`src/rtl/register_reader_serial.sv`:
```
// register_reader_serial
// Captures a parallel word on a load handshake and streams it out one bit
// per accepted transfer over a valid/ready serial interface. MSB first by
// default, LSB first when LSB_FIRST=1. All outputs decode from registers.
module register_reader_serial #(
    parameter int WIDTH     = 32,
    parameter bit LSB_FIRST = 1'b0
) (
    input  logic             clk,
    input  logic             clear_n,
    input  logic             load_valid,
    output logic             load_ready,
    input  logic [WIDTH-1:0] input_val,
    output logic             ser_data,
    output logic             ser_valid,
    input  logic             ser_ready,
    output logic             ser_last,
    output logic             busy
);
    localparam int CNT_W = $clog2(WIDTH);
    localparam logic [CNT_W-1:0] LAST_IDX = CNT_W'(WIDTH - 1);

    typedef enum logic {
        ST_IDLE  = 1'b0,
        ST_SHIFT = 1'b1
    } state_t;

    state_t             state_q, state_d;
    logic [WIDTH-1:0]   shreg_q, shreg_d;
    logic [CNT_W-1:0]   cnt_q, cnt_d;
    logic               xfer;

    // Outputs are decoded purely from registered state, never from inputs.
    always_comb begin
        load_ready = (state_q == ST_IDLE);
        ser_valid  = (state_q == ST_SHIFT);
        busy       = (state_q == ST_SHIFT);
        ser_last   = (state_q == ST_SHIFT) && (cnt_q == LAST_IDX);
        ser_data   = LSB_FIRST ? shreg_q[0] : shreg_q[WIDTH-1];
    end

    assign xfer = ser_valid & ser_ready;

    // Next-state logic: load in IDLE, shift one place per accepted bit in SHIFT.
    always_comb begin
        state_d = state_q;
        shreg_d = shreg_q;
        cnt_d   = cnt_q;
        case (state_q)
            ST_IDLE: begin
                if (load_valid) begin
                    shreg_d = input_val;
                    cnt_d   = '0;
                    state_d = ST_SHIFT;
                end
            end
            ST_SHIFT: begin
                if (xfer) begin
                    // Zero fill toward the output end; a finished word leaves zeros behind.
                    shreg_d = LSB_FIRST ? (shreg_q >> 1) : (shreg_q << 1);
                    if (ser_last) begin
                        // Park the counter at 0 instead of letting it wrap past WIDTH-1.
                        cnt_d   = '0;
                        state_d = ST_IDLE;
                    end else begin
                        cnt_d = cnt_q + CNT_W'(1);
                    end
                end
            end
        endcase
    end

    // State, shift register and bit counter; clear_n aborts any word in flight.
    always_ff @(posedge clk or negedge clear_n) begin
        if (!clear_n) begin
            state_q <= ST_IDLE;
            shreg_q <= '0;
            cnt_q   <= '0;
        end else begin
            state_q <= state_d;
            shreg_q <= shreg_d;
            cnt_q   <= cnt_d;
        end
    end

endmodule
```
`config.mk`:
```
export PLATFORM = ihp-sg13g2
export DESIGN_NAME = register_reader_serial
export DESIGN_NICKNAME = d
export VERILOG_FILES = /design/src/rtl/register_reader_serial.sv
export SDC_FILE = /design/constraint.sdc
export NUM_CORES = 1
export LEC_CHECK = 0
export ABC_AREA = 1
export BUFFER_PORTS_ARGS = -buffer_cell sg13g2_buf_1
export CAP_MARGIN = 40
export CORE_ASPECT_RATIO = 0.75
export CORE_MARGIN = 20
export CORE_UTILIZATION = 45
export CTS_BUF_LIST = sg13g2_buf_4
export CTS_CLUSTER_SIZE = 8
export DETAILED_ROUTE_END_ITERATION = 10
export GPL_ROUTABILITY_DRIVEN = 0
export HOLD_SLACK_MARGIN = 0.06
export PLACE_DENSITY = 0.68
export SLEW_MARGIN = 0
export SYNTH_ARGS = -nofsm -noshare
export SYNTH_HDL_FRONTEND = slang
export SYNTH_SLANG_ARGS = --single-unit
```
`constraint.sdc`:
```
create_clock -name clk -period 0.9 [get_ports clk]
set_input_delay 0.135 -clock clk [delete_from_list [all_inputs] [get_ports clk]]
set_output_delay 0.135 -clock clk [all_outputs]
set_load 0.01 [all_outputs]
```
==> metrics.csv, run 1 <==
stage,metric,value,unit
synthesis,syn-num-nets,275,
synthesis,syn_inst,239,
critical_path,r2r-end,shreg_q[4],
sta,rsz0062_at_grt,true,
synthesis,synth-seq-cells,38,
critical_path,cp-end-kind,output port,
route,totalWireLength,7030,um
route,drc,0,
route,drtIter0Drc,68,
place,placedCellCount,301,
grt,grt_pass1_wl,10400,um
floorplan,dieArea,16500,um2
grt,use_metal3,9.92,%
pwr,clock_power_share,12.4,%
grt,grt_pass1_vias,1731,
floorplan,row_count,19,
pwr,p_comb_share,31.3,%
clock_network,ctsHtreeMaxLevel,3,
critical_path,cp_top_family,simple AND/OR/NAND/NOR gates,
pwr,switching_share,23.8,%
pwr,fin_total_pwr,6.04,mW
sta,maxSlewViolCount,0,
critical_path,rr_startpoint,busy,
synthesis,synthDistinctLibCells,17,
min_path,whs_path_depth,3,
grt,busiest_layer,Metal2,
cells_and_area,stdcell_count,329,
critical_path,arrival,0.84,ns
synthesis,synth_area_leaders,"dfrbpq_1 (53%), a21oi_1 (9.8%), o21ai_1 (8.0%)",
sta,slew-limit-headroom,94.5,%
critical_path,cp.required,0.76,ns
critical_path,max_stage_delay,0.19,ns
sta,fmax,1030,MHz
floorplan,core,7310,um2
route,wl_per_cell,21.4,um
grt,grt_use_total,5.72,%
sta,finalClockSkew,0.00561,ns
pwr,pwr-share-seq,56.2,%
critical_path,cp_slowest_cell,dfrbpq_2,
synthesis,avgSynthCellArea,14.7,um2
sta,tightest_slew,0.138,ns
route,first_pass_iters,4,
sta,setup_viol,3,
synthesis,yosysSeqAreaShare,53.1,%
place,dpl.hpwl,4860,um
sta,drv_fanout,0,
cells_and_area,syn2layout_area_growth,37.5,%
clock_network,clockBufferDepth,2,
synthesis,synth_area_leader_cell,dfrbpq_1,
cells_and_area,nets,365,
grt,antenna_found_initial,0,
place,io_buffers,40,
cells_and_area,diodes,0,
critical_path,crit_fanout,2,
grt,grt-ovfl-total,0,
grt,gr-usage-metal2,13.3,%
pwr,power.internal,4.60,mW
synthesis,synth_area,3510,um2
critical_path,cp_num_buf_inv,1,
sta,layout_setup_ws,-0.0701,ns
route,vias,1734,
floorplan,initial_utilization,48.0,%
route,viasPerCell,5.27,
min_path,hold_class,input port to flop,
pwr,peakVddDrop,7640,uV
clock_network,cts.sink_count,38,
critical_path,reg2reg_depth,7,
clock_network,clkLatencyLatePin,0.23,ns
critical_path,start_kind,flop,
floorplan,dieHeight,116,um
synthesis,synthTopCellsByCount,"a21oi_1 (38), dfrbpq_1 (38), nor2_1 (38), inv_1 (33), o21ai_1 (31)",
critical_path,reg2reg_slack,-0.01,ns
synthesis,synth_top_area_share,53.1,%
pwr,power_leakage,192,nW
job,maxCapViolCount,0,
sta,period_needed,0.970,ns
sta,period_share,108,%
floorplan,io_pins,41,
clock_network,cts_buffers,9,
critical_path,worstSetupPathType,flop to output port,
grt,grt_max_degree,9,
min_path,hp-start,load_valid,
outcome,violations,negative setup slack,
pwr,p_per_area,1250,nW/um2
grt,grtUsagemetal4,0,%
clock_network,cts-root-buf,buf_4,
floorplan,taps,0,
synthesis,ys.flop_type,dfrbpq_1,
sta,holdWs,0.125,ns
critical_path,crit_chain,"nand2_2, nor2b_2, nand3_1, nor2_1, buf_2",
clock_network,cts_tree,built,
sta,fin_tns_setup,-0.0846,ns
min_path,min_to,shreg_q[0],
outcome,status,finished with violations,
clock_network,path_clk_slew,0.04,ns
pwr,p_sw,1.44,mW
synthesis,yosysWarnings,1,
floorplan,die_w,142,um
sta,finalHoldViolCount,0,
cells_and_area,drive_gt1_share,19.1,%
place,post-place-ws,-0.0162,ns
route,ant_nets,0,
## state kept, by name (all words and copies together), names as in the netlist
register / count
shreg_q: 32
cnt_q: 5
busy: 1
## final cells by class
class	count	area [um2]
clock inverter	2	10.9
sequential	38	1870
inverter	34	191
timing repair buffer	95	1310
fill	381	2480
clock buffer	9	131
multi-input combinational	151	1320
## stage by stage
step           utilization (%)  area, um2
6_report                  66.0       4830
2_1_floorplan                -       3510
3_3_place_gp              54.6       3990
3_5_place_dp              54.6       3990
5_1_grt                   66.0       4830
4_1_cts                   58.0       4240
## tightest hold or removal path, stage by stage
cell and delay (ns):
buf_1 0.09, nand3_1 0.06, o21ai_1 0.04
## power by group through the flow
stage               Sequential, mW  Clock, mW  Combinational [mW]
finish                        3.40      0.751                1.89
global route                  3.43      0.847                2.10
CTS                           3.38      0.772                1.43
detailed placement            3.40          0                1.35
global placement              3.39          0                1.32
floorplan                     3.37          0               0.993
## routing by layer
layer / routed length [um] / vias to the layer above
Metal3: 3170 / 32
Metal5: 0 / -
Metal1: - / 971
Metal4: 164 / 0
Metal2: 3700 / 731
## worst max path at each step
stage	startpoint	endpoint	cells past startpoint
after floorplan	busy	shreg_q[1]	7
after global placement	busy	shreg_q[22]	6
after detailed placement	busy	shreg_q[23]	6
after CTS	cnt_q[0]	ser_last	5
after global routing	cnt_q[0]	ser_last	5
final	cnt_q[0]	ser_last	5
## layout by cell type (no fill, tap or decap)
master / instances
nor2_1: 34
buf_1: 60
inv_1: 35
dfrbpq_1: 35
buf_4: 11
nor3_1: 1
nand2_1: 27
nor2_2: 4
nand4_1: 1
a21o_1: 2
buf_8: 17
buf_2: 7
nand3_1: 2
a21oi_1: 34
o21ai_1: 31
buf_16: 8
dlygate4sd3_1: 1
nand2_2: 6
a21oi_2: 4
nor3_2: 1
inv_4: 1
nand2b_1: 3
dfrbpq_2: 3
nor2b_2: 1
## kinds of logic (layout without fill, tap and decap cells)
kind of cell	Yosys count	count (layout)	synth area share (%)
AO/OA/AOI/OAI	71	71	18.6
buffers and inverters	50	140	11.0
flip-flops	38	38	53.1
AND/OR/NAND/NOR	80	80	17.4
## timing repair
action                                 in CTS  in global routing
gates resized for setup                    16                 54
endpoints found under the hold margin       1                  0
pin swaps                                   1                  7
setup buffers                               5                 14
setup endpoints to repair                  15                 30
hold buffers                                1                  0
Power figures use the tool's default switching activity.
==> run 2, diff against run 1 <==
CORE_MARGIN = 35   (was 20)
==> run 2 against run 1 <==
The flow still finishes with violations (negative setup slack). Via count fell by 3.2%. Critical path type unchanged. Die area rose by 52%. Design area fell by 9.2%.
==> metrics.csv, run 2 (synthesis gave the netlist of run 1 again) <==
stage,metric,value,unit,change
outcome,status,finished with violations,,
outcome,violations,negative setup slack,,
critical_path,rr_startpoint,busy,,
sta,period_needed,0.983,ns,+0.0133 ns
critical_path,arrival,0.85,ns,about the same
cells_and_area,drive_gt1_share,15.1,%,-4.1 points
clock_network,cts-root-buf,buf_4,,
sta,finalClockSkew,0.00391,ns,-0.00170 ns
floorplan,dieArea,25200,um2,+52%
place,io_buffers,40,,unchanged
cells_and_area,nets,361,,-1.1%
sta,tightest_slew,0.216,ns,+0.0785 ns
grt,antenna_found_initial,0,,unchanged
sta,rsz0062_at_grt,true,,
grt,grt_pass1_vias,1811,,+4.6%
clock_network,cts_tree,built,,
grt,grt-ovfl-total,0,,unchanged
floorplan,taps,0,,unchanged
critical_path,reg2reg_depth,8,,+1
critical_path,worstSetupPathType,flop to output port,,
clock_network,clockBufferDepth,2,,unchanged
critical_path,crit_fanout,2,,unchanged
critical_path,crit_end,ser_last,,
pwr,power_leakage,207,nW,+8.1%
min_path,hold_class,input port to flop,,
route,vias,1679,,-3.2%
floorplan,io_pins,41,,unchanged
grt,grt_use_total,3.79,%,-1.9 points
sta,finalHoldViolCount,0,,unchanged
route,totalWireLength,6830,um,-2.7%
cells_and_area,regMostFlops,shreg_q,,
clock_network,clkLatencyLatePin,0.23,ns,about the same
floorplan,core,7310,um2,unchanged
cells_and_area,layout_commonest_cell,buf_1,,
pwr,peakVddDrop,8970,uV,+17%
floorplan,dieHeight,146,um,+26%
cells_and_area,stdcell_count,325,,-1.2%
sta,setup_viol,1,,-2
clock_network,cts.sink_count,38,,unchanged
sta,layout_setup_ws,-0.0834,ns,-0.0133 ns
place,dpl.hpwl,5270,um,+8.3%
job,maxCapViolCount,0,,unchanged
clock_network,path_clk_slew,0.04,ns,about the same
cells_and_area,syn2layout_area_growth,24.9,%,
critical_path,cp-end-kind,output port,,
min_path,hp-start,input_val[0],,
cells_and_area,diodes,0,,unchanged
cells_and_area,final_cell_mix,"buf_1 (61), a21oi_1 (38), nor2_1 (37)",,
route,first_pass_iters,4,,unchanged
min_path,whs_path_depth,3,,unchanged
sta,maxSlewViolCount,0,,unchanged
place,placedCellCount,303,,+0.66%
cells_and_area,fillers,406,,+6.6%
cells_and_area,largest_register_ffs,32,,unchanged
grt,grt_max_degree,9,,unchanged
critical_path,reg2reg_slack,0.04,ns,+0.05 ns
critical_path,start_kind,flop,,
grt,grt_pass1_wl,10500,um,+1.2%
sta,slew-limit-headroom,91.4,%,-3.1 points
route,drc,0,,unchanged
clock_network,cts_buffers,9,,unchanged
route,viasPerCell,5.17,,-2.0%
floorplan,initial_utilization,48.0,%,unchanged
critical_path,cp.required,0.76,ns,about the same
pwr,fin_total_pwr,5.65,mW,-6.5%
route,wl_per_cell,21.0,um,-1.5%
sta,period_share,109,%,+1.5 points
floorplan,die_w,172,um,+21%
clock_network,ctsHtreeMaxLevel,3,,unchanged
sta,fmax,1020,MHz,-1.4%
pwr,p_per_area,1290,nW/um2,+2.9%
sta,drv_fanout,0,,unchanged
route,drtIter0Drc,63,,-7.4%
critical_path,critPathLaunch,cnt_q[0],,
clock_network,cts_hold_buf,0,,-1
critical_path,r2r-end,cnt_q[3],,
route,ant_nets,0,,unchanged
floorplan,row_count,19,,unchanged
-- run 2: how the worst min path moves through the flow --
| stage | end |
|---|---|
| after floorplan | busy |
| after global placement | cnt_q[1] |
| after detailed placement | cnt_q[4] |
| after CTS | shreg_q[0] |
| after global routing | shreg_q[0] |
| final | shreg_q[0] |
-- run 2: area by class of cell --
class | instances | area, um2 | area share (%)
Sequential cell | 38 | 1870 | 42.5
Multi-Input combinational cell | 151 | 1280 | 29.2
Timing Repair Buffer | 91 | 907 | 20.7
Inverter | 34 | 191 | 4.35
Clock buffer | 9 | 131 | 2.98
Clock inverter | 2 | 10.9 | 0.248
-- run 2: report_power, final --
part | switching, mW | internal (mW) | total, mW
logic | 0.795 | 0.731 | 1.53
registers | 0.141 | 3.23 | 3.38
clock network | 0.373 | 0.372 | 0.745
-- run 2: through the flow --
step / hold WS [ns] / setup WS [ns] / utilization, % / cell area (um2) / setup TNS, ns
after floorplan: 0.232 / 0.0551 / - / 3510 / 0
after global placement: 0.281 / 0.00549 / 54.2 / 3960 / 0
after detailed placement: 0.279 / -0.0911 / 54.4 / 3980 / -0.490
after CTS: 0.0728 / -0.101 / 58.6 / 4280 / -0.256
after global routing: 0.0643 / -0.162 / 60.0 / 4380 / -0.253
final: 0.0844 / -0.0834 / 60.0 / 4380 / -0.0834
-- run 2: repair_timing --
action                     CTS  global route
resized for setup           19            22
setup buffers                9             7
pin swaps                    2             4
setup endpoints to repair   16            37
-- run 2: metal layers --
| layer | up-vias | wire (um) | GRT usage, % |
|---|---|---|---|
| Metal5 | - | 0 | 0 |
| Metal4 | 0 | 53 | 0 |
| Metal3 | 11 | 3160 | 6.41 |
| Metal2 | 708 | 3620 | 8.95 |
| Metal1 | 960 | - | - |
-- run 2: worst max-delay path, stage by stage (launching register included) --
cell	delay (ns)
dfrbpq_2	0.19
nand2_2	0.06
nor2b_2	0.06
nand3_1	0.11
nor2_1	0.09
buf_2	0.11
==> run 3, diff against run 2 <==
CORE_UTILIZATION = 30   (was 45)
PLACE_DENSITY = 0.49   (was 0.68)
SETUP_SLACK_MARGIN = 0.4   (was unset)
==> run 3 against run 2 <==
Clock skew up 0.0025 ns. Fmax down 1.3%. Design area up 27%. Sequential power about the same. The run still ends with negative setup slack unresolved. Utilization down 11 points. Flip-flop and latch count unchanged. Critical endpoint is now busy. Critical path type is now flop to flop. Setup slack worse by 0.013 ns. Clock power up 8.7%. Sequential share of layout area down 9.1 points. Critical path depth up 4.
==> metrics.csv, run 3 (synthesis gave the netlist of run 1 again) <==
stage,metric,value,unit,change
floorplan,dieHeight,164,um,+12%
sta,slew-limit-headroom,93.7,%,+2.3 points
grt,grt-ovfl-total,0,,unchanged
floorplan,io_pins,41,,unchanged
route,first_pass_iters,4,,unchanged
critical_path,cp.required,1.01,ns,+0.25 ns
floorplan,core,11300,um2,+55%
pwr,power_leakage,406,nW,+96%
grt,antenna_found_initial,0,,unchanged
floorplan,die_w,195,um,+13%
grt,grt_use_total,3.54,%,-0.25 points
floorplan,taps,0,,unchanged
critical_path,rr_startpoint,cnt_q[0],,
route,ant_nets,0,,unchanged
cells_and_area,drive_gt1_share,39.0,%,+24 points
route,vias,1819,,+8.3%
cells_and_area,diodes,0,,unchanged
grt,grtUsagemetal4,0,%,unchanged
clock_network,cts_buffers,9,,unchanged
critical_path,worstSetupPathType,flop to flop,,
grt,gr-usage-metal2,8.87,%,-0.080 points
grt,grt_pass1_wl,12700,um,+20%
clock_network,clkLatencyLatePin,0.23,ns,about the same
job,maxCapViolCount,0,,unchanged
cells_and_area,final_cell_mix,"buf_1 (56), inv_1 (39), dfrbpq_1 (34)",,
route,wl_per_cell,24.1,um,+14%
sta,setup_viol,3,,+2
place,dpl.hpwl,5580,um,+5.9%
critical_path,cpMostUsedCell,buf_1,,
min_path,hp-start,input_val[0],,
grt,busiest_layer,Metal2,,
sta,period_needed,0.997,ns,+0.0133 ns
sta,drv_fanout,0,,unchanged
cells_and_area,layout_commonest_cell,buf_1,,
cells_and_area,stdcell_count,344,,+5.8%
critical_path,start_kind,flop,,
clock_network,cts_tree,built,,
cells_and_area,largest_register_ffs,32,,unchanged
place,placedCellCount,300,,-0.99%
place,io_buffers,40,,unchanged
grt,grt_max_degree,9,,unchanged
outcome,status,finished with violations,,
critical_path,cp_num_buf_inv,4,,+3
critical_path,max_stage_delay,0.20,ns,about the same
cells_and_area,nets,375,,+3.9%
critical_path,arrival,1.11,ns,+0.26 ns
sta,holdWs,0.0778,ns,-0.00659 ns
critical_path,reg2reg_slack,-0.1,ns,-0.14 ns
grt,use_metal3,5.67,%,-0.74 points
min_path,whs_path_depth,3,,unchanged
min_path,hold_class,input port to flop,,
critical_path,cp-end-kind,flop,,
route,drtIter0Drc,52,,-17%
route,viasPerCell,5.29,,+2.4%
sta,rsz0062_at_grt,true,,
sta,period_share,111,%,+1.5 points
clock_network,cts.sink_count,38,,unchanged
sta,fmax,1000,MHz,-1.3%
critical_path,cp_top_family,simple AND/OR/NAND/NOR gates,,
floorplan,initial_utilization,31.0,%,-17 points
outcome,violations,negative setup slack,,
sta,finalClockSkew,0.00645,ns,+0.00253 ns
sta,layout_setup_ws,-0.0967,ns,-0.0133 ns
pwr,peakVddDrop,21700,uV,+140%
clock_network,ctsHtreeMaxLevel,3,,unchanged
critical_path,reg2reg_depth,9,,+1
sta,tightest_slew,0.159,ns,-0.0572 ns
min_path,min_to,shreg_q[0],,
critical_path,crit_chain,"nand2_2, nor2b_2, nand3_1, buf_1, buf_1, buf_1, buf_2, nor3_2, nor2_1",,
cells_and_area,syn2layout_area_growth,59.2,%,
route,drc,0,,unchanged
pwr,p_per_area,1210,nW/um2,-6.2%
route,totalWireLength,8280,um,+21%
clock_network,clockBufferDepth,2,,unchanged
grt,grt_pass1_vias,1948,,+7.6%
clock_network,cts-root-buf,buf_4,,
critical_path,crit_fanout,2,,unchanged
clock_network,path_clk_slew,0.04,ns,about the same
floorplan,row_count,24,,+5
sta,finalHoldViolCount,0,,unchanged
critical_path,r2r-end,busy,,
place,post-place-ws,-0.00384,ns,+0.0872 ns
sta,maxSlewViolCount,0,,unchanged
critical_path,cp_slowest_cell,dfrbpq_2,,
floorplan,dieArea,31900,um2,+27%
cells_and_area,regMostFlops,shreg_q,,
[run 3: cell types whose count changed in the layout (fill, tap and decap cells not counted), sizes merged]
cell	before	now
buf	100	114
inv	36	41
[run 3: worst max-delay path by stage]
stage / start / endpoint / slack [ns] / cells after the start
after floorplan: busy / shreg_q[13] / 0.11 / 7
after global placement: busy / shreg_q[1] / 0.04 / 6
after detailed placement: busy / shreg_q[1] / -0.004 / 6
after CTS: cnt_q[1] / ser_last / -0.07 / 5
after global routing: cnt_q[0] / ser_last / -0.16 / 5
final: cnt_q[0] / busy / -0.1 / 9
[run 3: worst reg2reg max path, stage delays in order, from the launching register on]
cell and delay [ns]:
dfrbpq_2 0.20, nand2_2 0.06, nor2b_2 0.06, nand3_1 0.11
buf_1 0.10, buf_1 0.06, buf_1 0.07, buf_2 0.09
nor3_2 0.08, nor2_1 0.04
[run 3: layout make-up]
cell class | instances | area, um2
fillers | 672 | 5740
flip-flops and latches | 38 | 1870
repair buffers | 105 | 1790
multi-input cells | 151 | 1550
inverters | 34 | 203
clock buffers | 9 | 131
clock inverters | 7 | 38.1
[run 3: report_power, final]
| part | switching (mW) | internal [mW] |
|---|---|---|
| combinational | 1.12 | 1.42 |
| clock | 0.419 | 0.390 |
| sequential | 0.154 | 3.24 |
| total | 1.70 | 5.05 |
[run 3: routing by layer]
metal / part of all wire, % / routed length (um) / up-vias
Metal1: - / - / 991
Metal2: 54 / 4490 / 789
Metal3: 43 / 3600 / 35
Metal4: 1.8 / 146 / 4
Metal5: 0.54 / 45 / -
[run 3: through the flow]
| stage | power (mW) | instance area (um2) | TNS (ns) | utilization (%) |
|---|---|---|---|---|
| finish | 6.75 | 5580 | -0.203 | 49.3 |
| global route | 7.10 | 5580 | -1.08 | 49.3 |
| CTS | 6.57 | 5430 | -0.0938 | 47.9 |
| detailed placement | 4.79 | 4050 | -0.00384 | 35.8 |
| global placement | 4.78 | 4050 | 0 | 35.8 |
| floorplan | 4.42 | 3570 | 0 | - |
[run 3: repair_timing]
action,CTS,global route
gates resized for setup,132,23
setup endpoints to repair,43,43
gates cloned,0,0
hold buffers,0,0
setup buffers,24,4
pin swaps,29,20
